<file path="src/rtl/unidade_controle_variavel.sv">
// unidade_controle_variavel: variable-length SAP-1 control sequencer.
// Decodes the extended instruction set and ends each instruction in its last
// needed T-state. It also counts retired instructions and latches HLT.
// Optional single-step mode is compiled in with UC_SINGLE_STEP_EN.
module unidade_controle_variavel #(
  parameter int unsigned OPW  = 4,
  parameter int unsigned CNTW = 16
) (
  input  logic            CLK,
  input  logic            CLR_n,
  input  logic [OPW-1:0]  opcode,
  input  logic            Z,
  input  logic            C,
  input  logic            RUN,
  input  logic            STEP,
  output logic            Cp,
  output logic            Ep,
  output logic            Ej,
  output logic            Eu,
  output logic            Add,
  output logic            Sub,
  output logic            AndOp,
  output logic            OrOp,
  output logic            XorOp,
  output logic            NotOp,
  output logic            La,
  output logic            Ea,
  output logic            Lb,
  output logic            Lm,
  output logic            CE,
  output logic            We,
  output logic            L1,
  output logic            Ei,
  output logic            L0,
  output logic            Lf,
  output logic [2:0]      t_state,
  output logic            Hlt,
  output logic            instr_done,
  output logic [CNTW-1:0] retired
);

  typedef enum logic [2:0] {T0, T1, T2, T3, T4, T5} state_t;

  typedef enum logic [3:0] {
    OP_NOP = 4'h0, OP_LDA = 4'h1, OP_STA = 4'h2, OP_ADD = 4'h4,
    OP_SUB = 4'h5, OP_AND = 4'h6, OP_OR  = 4'h7, OP_XOR = 4'h8,
    OP_NOT = 4'h9, OP_JMP = 4'hA, OP_JZ  = 4'hB, OP_JC  = 4'hC,
    OP_OUT = 4'hE, OP_HLT = 4'hF
  } op_t;

  localparam int unsigned OW = (OPW > 4) ? OPW : 4;

  state_t          state_q, state_d;
  logic            hlt_q, hlt_d;
  logic [CNTW-1:0] retired_q, retired_d;
  logic [OW-1:0]   op_ext;
  logic [3:0]      op;
  logic            is_alu;
  logic            active;
  logic            done;

  // A nonzero upper opcode field does not match any listed code, so it decodes as NOP.
  assign op_ext = OW'(opcode);
  assign op     = ((op_ext >> 4) == '0) ? op_ext[3:0] : 4'h0;
  assign is_alu = (op == OP_ADD) || (op == OP_SUB) || (op == OP_AND) ||
                  (op == OP_OR)  || (op == OP_XOR);

`ifdef UC_SINGLE_STEP_EN
  logic step_q;
  logic armed_q, armed_d;

  // An armed step releases one instruction. Once an instruction has left T0, it always completes.
  assign active = RUN || armed_q || (state_q != T0);

  // Arm only from idle T0 on a STEP rising edge. The armed flag clears when the released instruction ends.
  always_comb begin
    armed_d = armed_q;
    if (armed_q) begin
      if (done) armed_d = 1'b0;
    end else if (!RUN && !hlt_q && (state_q == T0) && STEP && !step_q) begin
      armed_d = 1'b1;
    end
  end

  // Step edge detector and release flag.
  always_ff @(posedge CLK or negedge CLR_n) begin
    if (!CLR_n) begin
      step_q  <= 1'b0;
      armed_q <= 1'b0;
    end else begin
      step_q  <= STEP;
      armed_q <= armed_d;
    end
  end
`else
  logic unused_run_step;
  assign unused_run_step = RUN ^ STEP;
  assign active = 1'b1;
`endif

  // Decode of the control word, the ending state and the next state.
  // While in reset or halted, or while idling for a step, all outputs are held at 0.
  always_comb begin
    {Cp, Ep, Ej, Eu, Add, Sub, AndOp, OrOp, XorOp, NotOp} = '0;
    {La, Ea, Lb, Lm, CE, We, L1, Ei, L0, Lf}              = '0;
    done      = 1'b0;
    state_d   = state_q;
    hlt_d     = hlt_q;
    retired_d = retired_q;
    if (CLR_n && !hlt_q && active) begin
      case (state_q)
        T0: begin Ep = 1'b1; Lm = 1'b1; end
        T1: begin CE = 1'b1; L1 = 1'b1; end
        T2: begin
          Cp = 1'b1;
          if (!(is_alu || (op == OP_LDA) || (op == OP_STA) || (op == OP_JMP) ||
                (op == OP_JZ) || (op == OP_JC) || (op == OP_NOT) || (op == OP_OUT)))
            done = 1'b1;
          if (op == OP_HLT) hlt_d = 1'b1;
        end
        T3: begin
          case (op)
            OP_JMP: begin Ei = 1'b1; Ej = 1'b1; done = 1'b1; end
            OP_JZ:  begin Ei = Z; Ej = Z; done = 1'b1; end
            OP_JC:  begin Ei = C; Ej = C; done = 1'b1; end
            OP_NOT: begin Eu = 1'b1; NotOp = 1'b1; La = 1'b1; done = 1'b1; end
            OP_OUT: begin Ea = 1'b1; L0 = 1'b1; done = 1'b1; end
            default: begin
              if (is_alu || (op == OP_LDA) || (op == OP_STA)) begin
                Ei = 1'b1; Lm = 1'b1;
              end else begin
                done = 1'b1;
              end
            end
          endcase
        end
        T4: begin
          if (op == OP_LDA) begin
            CE = 1'b1; La = 1'b1; done = 1'b1;
          end else if (op == OP_STA) begin
            Ea = 1'b1; CE = 1'b1; We = 1'b1; done = 1'b1;
          end else if (is_alu) begin
            CE = 1'b1; Lb = 1'b1;
          end else begin
            done = 1'b1;
          end
        end
        T5: begin
          done = 1'b1;
          if (is_alu) begin
            Eu = 1'b1; La = 1'b1; Lf = 1'b1;
            Add   = (op == OP_ADD);
            Sub   = (op == OP_SUB);
            AndOp = (op == OP_AND);
            OrOp  = (op == OP_OR);
            XorOp = (op == OP_XOR);
          end
        end
        default: state_d = T0;
      endcase
      if (done) begin
        state_d   = T0;
        retired_d = retired_q + 1'b1;
      end else if (state_q != T0 || active) begin
        case (state_q)
          T0: state_d = T1;
          T1: state_d = T2;
          T2: state_d = T3;
          T3: state_d = T4;
          T4: state_d = T5;
          default: state_d = T0;
        endcase
      end
    end
  end

  assign instr_done = done;
  assign t_state    = state_q;
  assign Hlt        = hlt_q;
  assign retired    = retired_q;

  // Sequencer state, halt latch and retired counter.
  always_ff @(posedge CLK or negedge CLR_n) begin
    if (!CLR_n) begin
      state_q   <= T0;
      hlt_q     <= 1'b0;
      retired_q <= '0;
    end else begin
      state_q   <= state_d;
      hlt_q     <= hlt_d;
      retired_q <= retired_d;
    end
  end

endmodule

</file>
<file path="config.mk">
export PLATFORM = asap7
export DESIGN_NAME = unidade_controle_variavel
export DESIGN_NICKNAME = d
export VERILOG_FILES = /design/src/rtl/unidade_controle_variavel.sv
export SDC_FILE = /design/constraint.sdc
export NUM_CORES = 1
export LEC_CHECK = 0
export BUFFER_PORTS_ARGS = -buffer_cell BUFx2_ASAP7_75t_R
export CORE_MARGIN = 1.2
export CORE_UTILIZATION = 47
export CORNER = WC
export CTS_BUF_LIST = BUFx16f_ASAP7_75t_R
export DETAILED_ROUTE_END_ITERATION = 12
export PLACE_DENSITY = 0.82
export SYNTH_ARGS = -nofsm -noshare
export SYNTH_HDL_FRONTEND = slang
export SYNTH_SLANG_ARGS = --single-unit
</file>
<file path="constraint.sdc">
# times in ps, capacitances in fF
create_clock -name CLK -period 490 [get_ports CLK]
set_clock_uncertainty 5 [all_clocks]
set_input_delay 49 -clock CLK [delete_from_list [all_inputs] [get_ports CLK]]
set_output_delay 49 -clock CLK [all_outputs]
set_load 5 [all_outputs]
</file>
==> results of run 1 <==
==> layout make-up <==
class / instances / area [µm²] / share of cell area
multi-input combinational: 102 / 11.1 / 0.391
tap: 48 / 1.40 / 0.0491
clock buffer: 3 / 0.962 / 0.0338
inverter: 29 / 1.33 / 0.0465
tie: 20 / 0.875 / 0.0307
timing repair buffer: 69 / 5.15 / 0.181
clock inverter: 1 / 0.0729 / 0.00256
sequential: 20 / 7.58 / 0.266
==> per-stage QoR <==
stage | worst slack, ps | std cells
2_1_floorplan | 8.04 | 182
3_3_place_gp | 16.6 | 281
3_5_place_dp | 14.6 | 281
4_1_cts | 0.0471 | 289
5_1_grt | 1.14 | 292
6_report | 8.63 | 292
==> state kept, by name, indices dropped and copies added, names as in the netlist <==
| name | cells |
|---|---|
| retired | 16 |
| t_state | 3 |
| Hlt | 1 |
==> path summary, 6_finish.rpt <==
kind / endpoint / cells past startpoint / slack [ps] / startpoint
max in group asynchronous: retired[10] / 3 / 377 / CLR_n
worst min register to register: retired[11] / 1 / 96 / retired[11]
worst min-delay path: Hlt / 2 / 9 / CLR_n
worst max-delay path: Ea / 5 / 9 / t_state[2]
worst max register to register: retired[10] / 7 / 19 / t_state[2]
min in group CLK: Hlt / 3 / 57 / opcode[0]
==> power groups by stage <==
| stage | registers [mW] | clock network [mW] | logic, mW |
|---|---|---|---|
| 2_1_floorplan | 0.0569 | 0 | 0.0909 |
| 3_5_place_dp | 0.0584 | 0 | 0.116 |
| 5_1_grt | 0.0563 | 0.0506 | 0.133 |
| 3_3_place_gp | 0.0583 | 0 | 0.115 |
| 4_1_cts | 0.0562 | 0.0490 | 0.123 |
| 6_report | 0.0559 | 0.0486 | 0.127 |
==> kinds of logic after synthesis <==
| kind of cell | Yosys count | share of synthesized area |
|---|---|---|
| XOR/XNOR | 15 | 0.115 |
| flip-flops | 20 | 0.359 |
| buffers and inverters | 40 | 0.111 |
| AO/OA/AOI/OAI | 24 | 0.129 |
| AND/OR/NAND/NOR | 63 | 0.283 |
| other | 1 | 0.00207 |
==> placed cells by master (no fill, tap or decap) <==
cell type,count
AOI21x1_ASAP7_75t_R,1
XNOR2x2_ASAP7_75t_R,13
NOR3x1_ASAP7_75t_R,2
INVx1_ASAP7_75t_R,25
OA22x2_ASAP7_75t_R,1
BUFx2_ASAP7_75t_R,65
NOR2x1_ASAP7_75t_R,6
OA21x2_ASAP7_75t_R,4
AND4x1_ASAP7_75t_R,8
BUFx6f_ASAP7_75t_R,1
AO22x1_ASAP7_75t_R,2
OR5x1_ASAP7_75t_R,4
AND4x2_ASAP7_75t_R,1
BUFx16f_ASAP7_75t_R,3
AO22x2_ASAP7_75t_R,1
TIEHIx1_ASAP7_75t_R,20
AO221x1_ASAP7_75t_R,2
OR2x2_ASAP7_75t_R,5
XNOR2x1_ASAP7_75t_R,2
INVx3_ASAP7_75t_R,1
AND2x2_ASAP7_75t_R,6
AND5x1_ASAP7_75t_R,2
BUFx3_ASAP7_75t_R,3
OR3x1_ASAP7_75t_R,15
DFFASRHQNx1_ASAP7_75t_R,20
INVx2_ASAP7_75t_R,4
AOI22x1_ASAP7_75t_R,1
OR4x1_ASAP7_75t_R,1
OAI21x1_ASAP7_75t_R,3
AO21x1_ASAP7_75t_R,7
NAND2x1_ASAP7_75t_R,4
OA211x2_ASAP7_75t_R,2
AND3x1_ASAP7_75t_R,9
==> repair_timing <==
action                                  4_1_cts  5_1_grt
setup buffers                                 3        3
resized for setup                             2        3
endpoints found under the setup margin        8        7
pin swaps                                     1        2
hold buffers                                  1        0
hold endpoints to repair                      1        0
==> per-layer routing <==
layer	track usage	share of wire	up-vias	wire length, µm
M7	0	0	-	0
M2	0.143	0.31	933	142
M4	0.0306	0.11	37	49
M6	0	0	0	0
M5	0.0165	0.063	0	29
M1	-	-	686	-
M3	0.153	0.52	121	237
==> critical path: stages (launching register included) <==
cell and delay, ps:
DFFASRHQNx1_ASAP7_75t_R 101, BUFx2_ASAP7_75t_R 53, AND4x2_ASAP7_75t_R 76, AND5x1_ASAP7_75t_R 71, OR2x2_ASAP7_75t_R 34, BUFx2_ASAP7_75t_R 40
==> impl_metrics.csv, run 1 <==
group,metric,value,unit
outcome,run_status,"complete, no violations",
synth,post_synth_most_frequent_cells,"28 x INVx1_ASAP7_75t_R, 20 x DFFASRHQNx1_ASAP7_75t_R, 15 x OR3x1_ASAP7_75t_R, 13 x XNOR2x2_ASAP7_75t_R",
timing,max-slew-margin-rel,0.600,
worst_setup_path,crit_path_max_fanout,7,
pwr,pwr-share-seq,0.242,
timing,finalHoldViolations,0,
synth,netlist_area,21.1,µm²
worst_setup_path,cp_data_required_time,436,ps
worst_setup_path,crit_type,"reg2out",
pwr,power-per-cell-area,8110,nW/µm²
global_routing,via_count_of_the_first_global_routing_pass,1686,
timing,fmax,2080,MHz
global_routing,grt_use_total,0.0710,
flow_run,max_cap_violations,0,
synth,synth_sequential_area_ratio,0.359,
worst_setup_path,critical_path_arrival,427,ps
global_routing,largest_net_degree_at_the_start_of_global_routing,20,
drt,final_routed_wire_length_divided_by_cell_count,1.57,µm
synth,synth_flop_cell,"DFFASRHQNx1_ASAP7_75t_R",
cts,maximum_buffer_depth_of_the_clock_tree,2,
drt,drt_pre_antenna_iters,2,
worst_setup_path,setup.worst_path.end_class,"primary output",
drt,wirelength,459,µm
synth,yosys_register_bits,20,
synth,post_synth_inst_count,163,
cts,tritoncts.num_buffers,3,
timing,layout_worst_path_cycle_share,0.982,
floorplanning,die-height,9.10,µm
floorplanning,row_count,24,
pwr,worst_ir_drop_vdd,0.00256,V
place,io_buffers,48,
pwr,power.share.switching,0.416,
timing,worst_hold_slack,8.61,ps
timing,worst_slew_pin_slew,128,ps
final_layout,design_area_final,28.5,µm²
synth,synth_area_leaders,"DFFASRHQNx1_ASAP7_75t_R 36%, XNOR2x2_ASAP7_75t_R 9.9%, OR3x1_ASAP7_75t_R 6.2%",
drt,drc,0,
global_routing,gr_overflow_total,0,
place,place_congestion,0.501,
pwr,switching_power,96.2,µW
synth,synth.most_common_cell,"INVx1_ASAP7_75t_R",
floorplanning,io_pins,51,
global_routing,wire_length_of_the_first_global_routing_pass,739,µm
pwr,power.internal,135,µW
drt,routed_via_density,6.09,
floorplanning,die_width,9.10,µm
drt,vias,1777,
cts,cts-htree-levels,1,
place,post-dp-hpwl,357,µm
synth,synth_largest_type_area_fraction,0.359,
timing,final_setup_fails,0,
timing,timing.setup.tns,0,ps
drt,drt_iter0_drc,49,
final_layout,areaGrowthSynthToFinish,35.1,%
synth,yosysWarningCount,1,
final_layout,layout.nets,255,
min_path,type_of_the_tightest_min_delay_check,"in2async",
synth,postSynth.asyncResetShare,1.00,
pwr,fin_total_pwr,231,µW
final_layout,final_layout_fill_cell_count,225,
worst_setup_path,worstSetupStartpointType,"flip-flop",
cts,clkLatencyLatePin,50,ps
floorplanning,design.core.area,43.0,µm²
final_layout,antenna_cells_inserted,0,
floorplanning,die_footprint,82.8,µm²
timing,finalMaxSlewViolations,0,
final_layout,layout-drive-gt1-share,0.451,
synth,yosys.cell_types.count,30,
synth,post-synth-top-area-cell,"DFFASRHQNx1_ASAP7_75t_R",
place,placed_cell_area,26.8,µm²
synth,avgSynthCellArea,0.129,µm²
cts,cts_num_sinks,20,
cts,clk_root_buffer_cell,"BUFx16f_ASAP7_75t_R",
pwr,power.leakage,348,nW
final_layout,finalCoreUtilization,0.662,
cts,path_clk_slew,15,ps
timing,fin_crit,481,ps
timing,rsz0062_at_grt,"false",
cts,cts_tree,"done",
pwr,pwr-share-comb,0.548,
drt,number_of_nets_with_antenna_violations_after_detailed_routing,0,
pwr,clockPowerShare,0.210,
floorplanning,starting_utilization_of_the_core_area,0.490,
No activity file was read; power rests on OpenSTA's default activity.
==> inputs of run 2 (changes only) <==
- CORE_UTILIZATION: 47 -> 37
- PLACE_DENSITY: 0.82 -> 0.69
==> run 2 against run 1 <==
Total power fell by 1.4%. Count of clock-buffer cells in the layout did not move. Global-route usage fell by 1.5 points. Final area rose by 0.41%. Largest cell class unchanged. Critical endpoint is now OrOp.
==> impl_metrics.csv, run 2 (same netlist as run 1, synthesis figures left out) <==
group,metric,value,unit
pwr,power.internal,134,µW
floorplanning,io_pins,51,
timing,worst_slew_pin_slew,124,ps
worst_setup_path,cp_data_required_time,436,ps
final_layout,layout-drive-gt1-share,0.451,
drt,routed_wl_m4,38,µm
final_layout,final_layout_fill_cell_count,309,
drt,routed_via_density,5.90,
floorplanning,design.core.area,54.7,µm²
cts,cts_tree,"done",
floorplanning,die_footprint,99.0,µm²
worst_setup_path,setup.worst_path.end_class,"primary output",
cts,clkLatencyLatePin,50,ps
timing,fmax,2090,MHz
final_layout,most-common-layout-cells,"68 x BUFx2_ASAP7_75t_R, 25 x INVx1_ASAP7_75t_R, 20 x DFFASRHQNx1_ASAP7_75t_R, 20 x TIEHIx1_ASAP7_75t_R, 15 x OR3x1_ASAP7_75t_R",
final_layout,design_area_final,28.6,µm²
drt,wl_m3,213,µm
drt,wirelength,441,µm
floorplanning,die_width,9.95,µm
timing,max-slew-margin-rel,0.612,
final_layout,final_common_cell,"BUFx2_ASAP7_75t_R",
timing,fin_crit,478,ps
final_layout,layout.nets,255,
pwr,pwr-share-seq,0.244,
cts,clk_root_buffer_cell,"BUFx16f_ASAP7_75t_R",
cts,cts_num_sinks,20,
timing,finalHoldViolations,0,
floorplanning,die-height,9.95,µm
place,pre_cts_slack,10.5,ps
worst_setup_path,crit_type,"reg2out",
global_routing,grt_use_total,0.0558,
cts,maximum_buffer_depth_of_the_clock_tree,2,
pwr,power.leakage,344,nW
global_routing,via_count_of_the_first_global_routing_pass,1650,
final_layout,areaGrowthSynthToFinish,35.7,%
cts,cts-htree-levels,1,
final_layout,antenna_cells_inserted,0,
timing,layout_worst_path_cycle_share,0.975,
place,place.detailed.instances,287,
worst_setup_path,worstSetupStartpointType,"flip-flop",
final_layout,finalCoreUtilization,0.523,
worst_setup_path,crit_path_max_fanout,4,
timing,rsz0062_at_grt,"false",
drt,vias,1757,
flow_run,max_cap_violations,0,
drt,drt-m2-wl,164,µm
outcome,run_status,"complete, no violations",
floorplanning,starting_utilization_of_the_core_area,0.386,
min_path,type_of_the_tightest_min_delay_check,"in2async",
drt,final_routed_wire_length_divided_by_cell_count,1.48,µm
place,post-dp-hpwl,357,µm
worst_setup_path,critical_path_arrival,424,ps
drt,drt_pre_antenna_iters,4,
pwr,clockPowerShare,0.209,
global_routing,largest_net_degree_at_the_start_of_global_routing,20,
timing,final.setup.worst_slack,12.3,ps
drt,number_of_nets_with_antenna_violations_after_detailed_routing,0,
pwr,power.share.switching,0.413,
pwr,pwr-share-comb,0.547,
pwr,worst_ir_drop_vdd,0.00252,V
pwr,switching_power,94.1,µW
place,place_congestion,0.510,
global_routing,gr_overflow_total,0,
timing,final_setup_fails,0,
cts,path_clk_slew,14,ps
drt,drc,0,
global_routing,wire_length_of_the_first_global_routing_pass,725,µm
timing,timing.setup.tns,0,ps
timing,finalMaxSlewViolations,0,
place,io_buffers,48,
floorplanning,row_count,27,
cts,tritoncts.num_buffers,3,
drt,drt_iter0_drc,58,
final_layout,largest_reg_flops,16,
pwr,power-per-cell-area,7970,nW/µm²
place,placed_cell_area,27.0,µm²
final_layout,layout.cells.non_filler,298,
## run 2: cell types whose count changed in the layout (fill, tap and decap cells not counted)
| cell | change |
|---|---|
| BUFx2_ASAP7_75t_R | +3 |
| INVx3_ASAP7_75t_R | -1 |
| BUFx3_ASAP7_75t_R | -3 |
| INVx2_ASAP7_75t_R | +1 |
## run 2: worst paths after layout
| kind | end | slack (ps) | startpoint | cells after the start |
|---|---|---|---|---|
| setup / recovery | OrOp | 12 | t_state[2] | 7 |
| hold / removal | Hlt | 8 | CLR_n | 2 |
| setup reg to reg | retired[12] | 21 | retired[4] | 6 |
| hold reg to reg | retired[11] | 93 | retired[11] | 1 |
| max in group asynchronous | retired[14] | 378 | CLR_n | 3 |
| min in group CLK | Hlt | 58 | opcode[3] | 3 |
## run 2: metrics by stage
step                      power [mW]  hold slack [ps]
after global placement         0.173             38.6
after floorplan                0.148             15.8
final                          0.228             8.29
after CTS                      0.227             8.24
after global routing           0.237             7.77
after detailed placement       0.174             38.7
## run 2: layout make-up
cell class | instances | area (µm²) | share of cell area
clock buffer | 3 | 0.962 | 0.0336
clock inverter | 1 | 0.0583 | 0.00204
inverter | 29 | 1.33 | 0.0464
multi-input combinational | 102 | 11.1 | 0.389
sequential | 20 | 7.58 | 0.265
tap | 54 | 1.57 | 0.0550
tie | 20 | 0.875 | 0.0306
timing repair buffer | 69 | 5.10 | 0.178
## run 2: power by group through the flow
| stage | registers [mW] | clock network (mW) | logic [mW] |
|---|---|---|---|
| after floorplan | 0.0569 | 0 | 0.0909 |
| after global placement | 0.0585 | 0 | 0.115 |
| after detailed placement | 0.0585 | 0 | 0.115 |
| after CTS | 0.0558 | 0.0484 | 0.123 |
| after global routing | 0.0563 | 0.0497 | 0.131 |
| final | 0.0556 | 0.0476 | 0.125 |
## run 2: timing repair
action / CTS / global route
setup endpoints to repair: 8 / 7
hold buffers: 1 / 0
endpoints found under the hold margin: 1 / 0
setup buffers: 4 / 2
pin swaps: 1 / 2
resized for setup: 2 / 0
## run 2: critical path, stage by stage (launching register included)
cell and delay (ps):
DFFASRHQNx1_ASAP7_75t_R 103, INVx2_ASAP7_75t_R 26, NAND2x1_ASAP7_75t_R 25, OR3x1_ASAP7_75t_R 54, OR3x1_ASAP7_75t_R 61, INVx2_ASAP7_75t_R 24
AND3x1_ASAP7_75t_R 37, BUFx2_ASAP7_75t_R 42
## run 2: per-layer routing
layer,vias up,GRT usage,part of all wire
M4,36,0.0214,0.086
M7,-,0,0
M3,100,0.111,0.48
M6,0,0,0
M1,686,-,-
M5,0,0.0205,0.057
M2,935,0.119,0.37
==> inputs of run 3 (changes only) <==
- BUFFER_PORTS_ARGS: -buffer_cell BUFx2_ASAP7_75t_R -> -buffer_cell BUFx4_ASAP7_75t_R
- CORE_UTILIZATION: 37 -> 30
- PLACE_DENSITY: 0.69 -> 0.6
==> run 3 against run 2 <==
Count of clock-buffer cells in the layout unchanged. Non-clock buffer count unchanged. First-iteration DRC count increased by 17%. Critical path depth decreased by 1. Sequential share of layout area decreased by 1.3 points.
==> impl_metrics.csv, run 3 (same netlist as run 1, synthesis figures left out) <==
group,metric,value,unit
cts,clkLatencyLatePin,50,ps
global_routing,wire_length_of_the_first_global_routing_pass,733,µm
floorplanning,die_width,10.8,µm
timing,max-slew-margin-rel,0.664,
min_path,type_of_the_tightest_min_delay_check,"in2async",
cts,clk_root_buffer_cell,"BUFx16f_ASAP7_75t_R",
final_layout,layout-drive-gt1-share,0.449,
worst_setup_path,cp_data_required_time,436,ps
place,place_congestion,0.507,
floorplanning,starting_utilization_of_the_core_area,0.313,
final_layout,antenna_cells_inserted,0,
pwr,pwr-share-seq,0.236,
flow_run,max_cap_violations,0,
timing,final.setup.worst_slack,8.34,ps
cts,cts_tree,"done",
timing,worst_slew_pin_slew,107,ps
final_layout,layout.nets,255,
global_routing,via_count_of_the_first_global_routing_pass,1606,
global_routing,grt_use_total,0.0489,
drt,routed_via_density,5.80,
cts,cts-htree-levels,1,
pwr,power-per-cell-area,7830,nW/µm²
timing,rsz0062_at_grt,"false",
drt,vias,1758,
global_routing,largest_net_degree_at_the_start_of_global_routing,17,
pwr,switching_power,93.0,µW
floorplanning,design.core.area,67.4,µm²
final_layout,final_layout_fill_cell_count,375,
floorplanning,die-height,10.8,µm
pwr,clockPowerShare,0.198,
cts,path_clk_slew,14,ps
cts,tritoncts.num_buffers,3,
outcome,run_status,"complete, no violations",
cts,maximum_buffer_depth_of_the_clock_tree,2,
final_layout,most-common-layout-cells,"48 x BUFx4_ASAP7_75t_R, 25 x INVx1_ASAP7_75t_R, 20 x DFFASRHQNx1_ASAP7_75t_R, 20 x TIEHIx1_ASAP7_75t_R, 19 x BUFx2_ASAP7_75t_R",
drt,drt_iter0_drc,68,
pwr,power.internal,142,µW
cts,cts_num_sinks,20,
pwr,worst_ir_drop_vdd,0.00196,V
timing,finalMaxSlewViolations,0,
final_layout,areaGrowthSynthToFinish,42.6,%
place,post-dp-hpwl,377,µm
timing,fmax,2080,MHz
pwr,pwr-share-comb,0.566,
drt,drc,0,
drt,number_of_nets_with_antenna_violations_after_detailed_routing,0,
timing,worst_hold_slack,18.7,ps
floorplanning,row_count,30,
worst_setup_path,crit_type,"reg2out",
place,io_buffers,48,
floorplanning,io_pins,51,
timing,fin_crit,482,ps
final_layout,finalCoreUtilization,0.447,
worst_setup_path,setup.worst_path.end_class,"primary output",
pwr,power.share.switching,0.395,
timing,final_setup_fails,0,
pwr,power.leakage,407,nW
place,pre_cts_slack,13.5,ps
worst_setup_path,crit_path_max_fanout,6,
floorplanning,die_footprint,116,µm²
drt,final_routed_wire_length_divided_by_cell_count,1.52,µm
timing,finalHoldViolations,0,
worst_setup_path,critical_path_arrival,428,ps
final_layout,final_common_cell,"BUFx4_ASAP7_75t_R",
timing,timing.setup.tns,0,ps
global_routing,gr_overflow_total,0,
pwr,fin_total_pwr,236,µW
worst_setup_path,worstSetupStartpointType,"flip-flop",
drt,wirelength,462,µm
timing,layout_worst_path_cycle_share,0.983,
final_layout,largest_reg_flops,16,
drt,drt_pre_antenna_iters,3,
-- run 3: final timing paths --
path | start | to | slack [ps] | depth (start not counted)
worst min-delay path | CLR_n | t_state[2] | 19 | 2
worst max register to register | retired[4] | retired[12] | 25 | 6
worst min register to register | retired[11] | retired[11] | 98 | 1
min in group CLK | opcode[2] | Hlt | 65 | 3
max in group asynchronous | CLR_n | retired[6] | 374 | 3
worst max-delay path | t_state[2] | Ea | 8 | 6
-- run 3: power groups by stage --
| stage | Clock (mW) | Sequential (mW) | Combinational (mW) |
|---|---|---|---|
| after floorplan | 0 | 0.0569 | 0.0909 |
| after global placement | 0 | 0.0574 | 0.129 |
| after detailed placement | 0 | 0.0574 | 0.129 |
| after CTS | 0.0472 | 0.0559 | 0.133 |
| after global routing | 0.0484 | 0.0562 | 0.140 |
| final | 0.0467 | 0.0556 | 0.133 |
-- run 3: final cells by class --
| class | instances | area (µm²) | area share |
|---|---|---|---|
| Timing Repair Buffer | 69 | 6.46 | 0.215 |
| Tap cell | 60 | 1.75 | 0.0581 |
| Multi-Input combinational cell | 102 | 11.1 | 0.370 |
| Tie cell | 20 | 0.875 | 0.0291 |
| Clock buffer | 3 | 0.962 | 0.0320 |
| Sequential cell | 20 | 7.58 | 0.252 |
| Inverter | 29 | 1.33 | 0.0441 |
-- run 3: metal layers --
layer	vias up	wire (µm)	GRT usage
M6	0	0	0
M4	33	45	0.0227
M1	687	-	-
M3	103	210	0.0912
M5	0	24	0.0136
M7	-	0	0
M2	935	181	0.112
-- run 3: worst max-delay path, cell delays in order, from the launching register on --
cell                     delay (ps)
DFFASRHQNx1_ASAP7_75t_R          90
BUFx3_ASAP7_75t_R                36
BUFx2_ASAP7_75t_R                38
AND4x2_ASAP7_75t_R               68
AND5x1_ASAP7_75t_R               70
OR2x2_ASAP7_75t_R                34
BUFx4_ASAP7_75t_R                41
-- run 3: per-stage QoR --
stage | cell area [µm²] | cells
floorplan | 22.0 | 182
global placement | 28.8 | 296
detailed placement | 28.8 | 296
CTS | 30.0 | 302
global route | 30.1 | 303
finish | 30.1 | 303
-- run 3: repair_timing --
item	CTS	global route
endpoints found under the hold margin	4	0
gates resized for setup	0	2
hold buffers	1	0
pin swaps	0	4
setup buffers	2	1
endpoints found under the setup margin	7	8
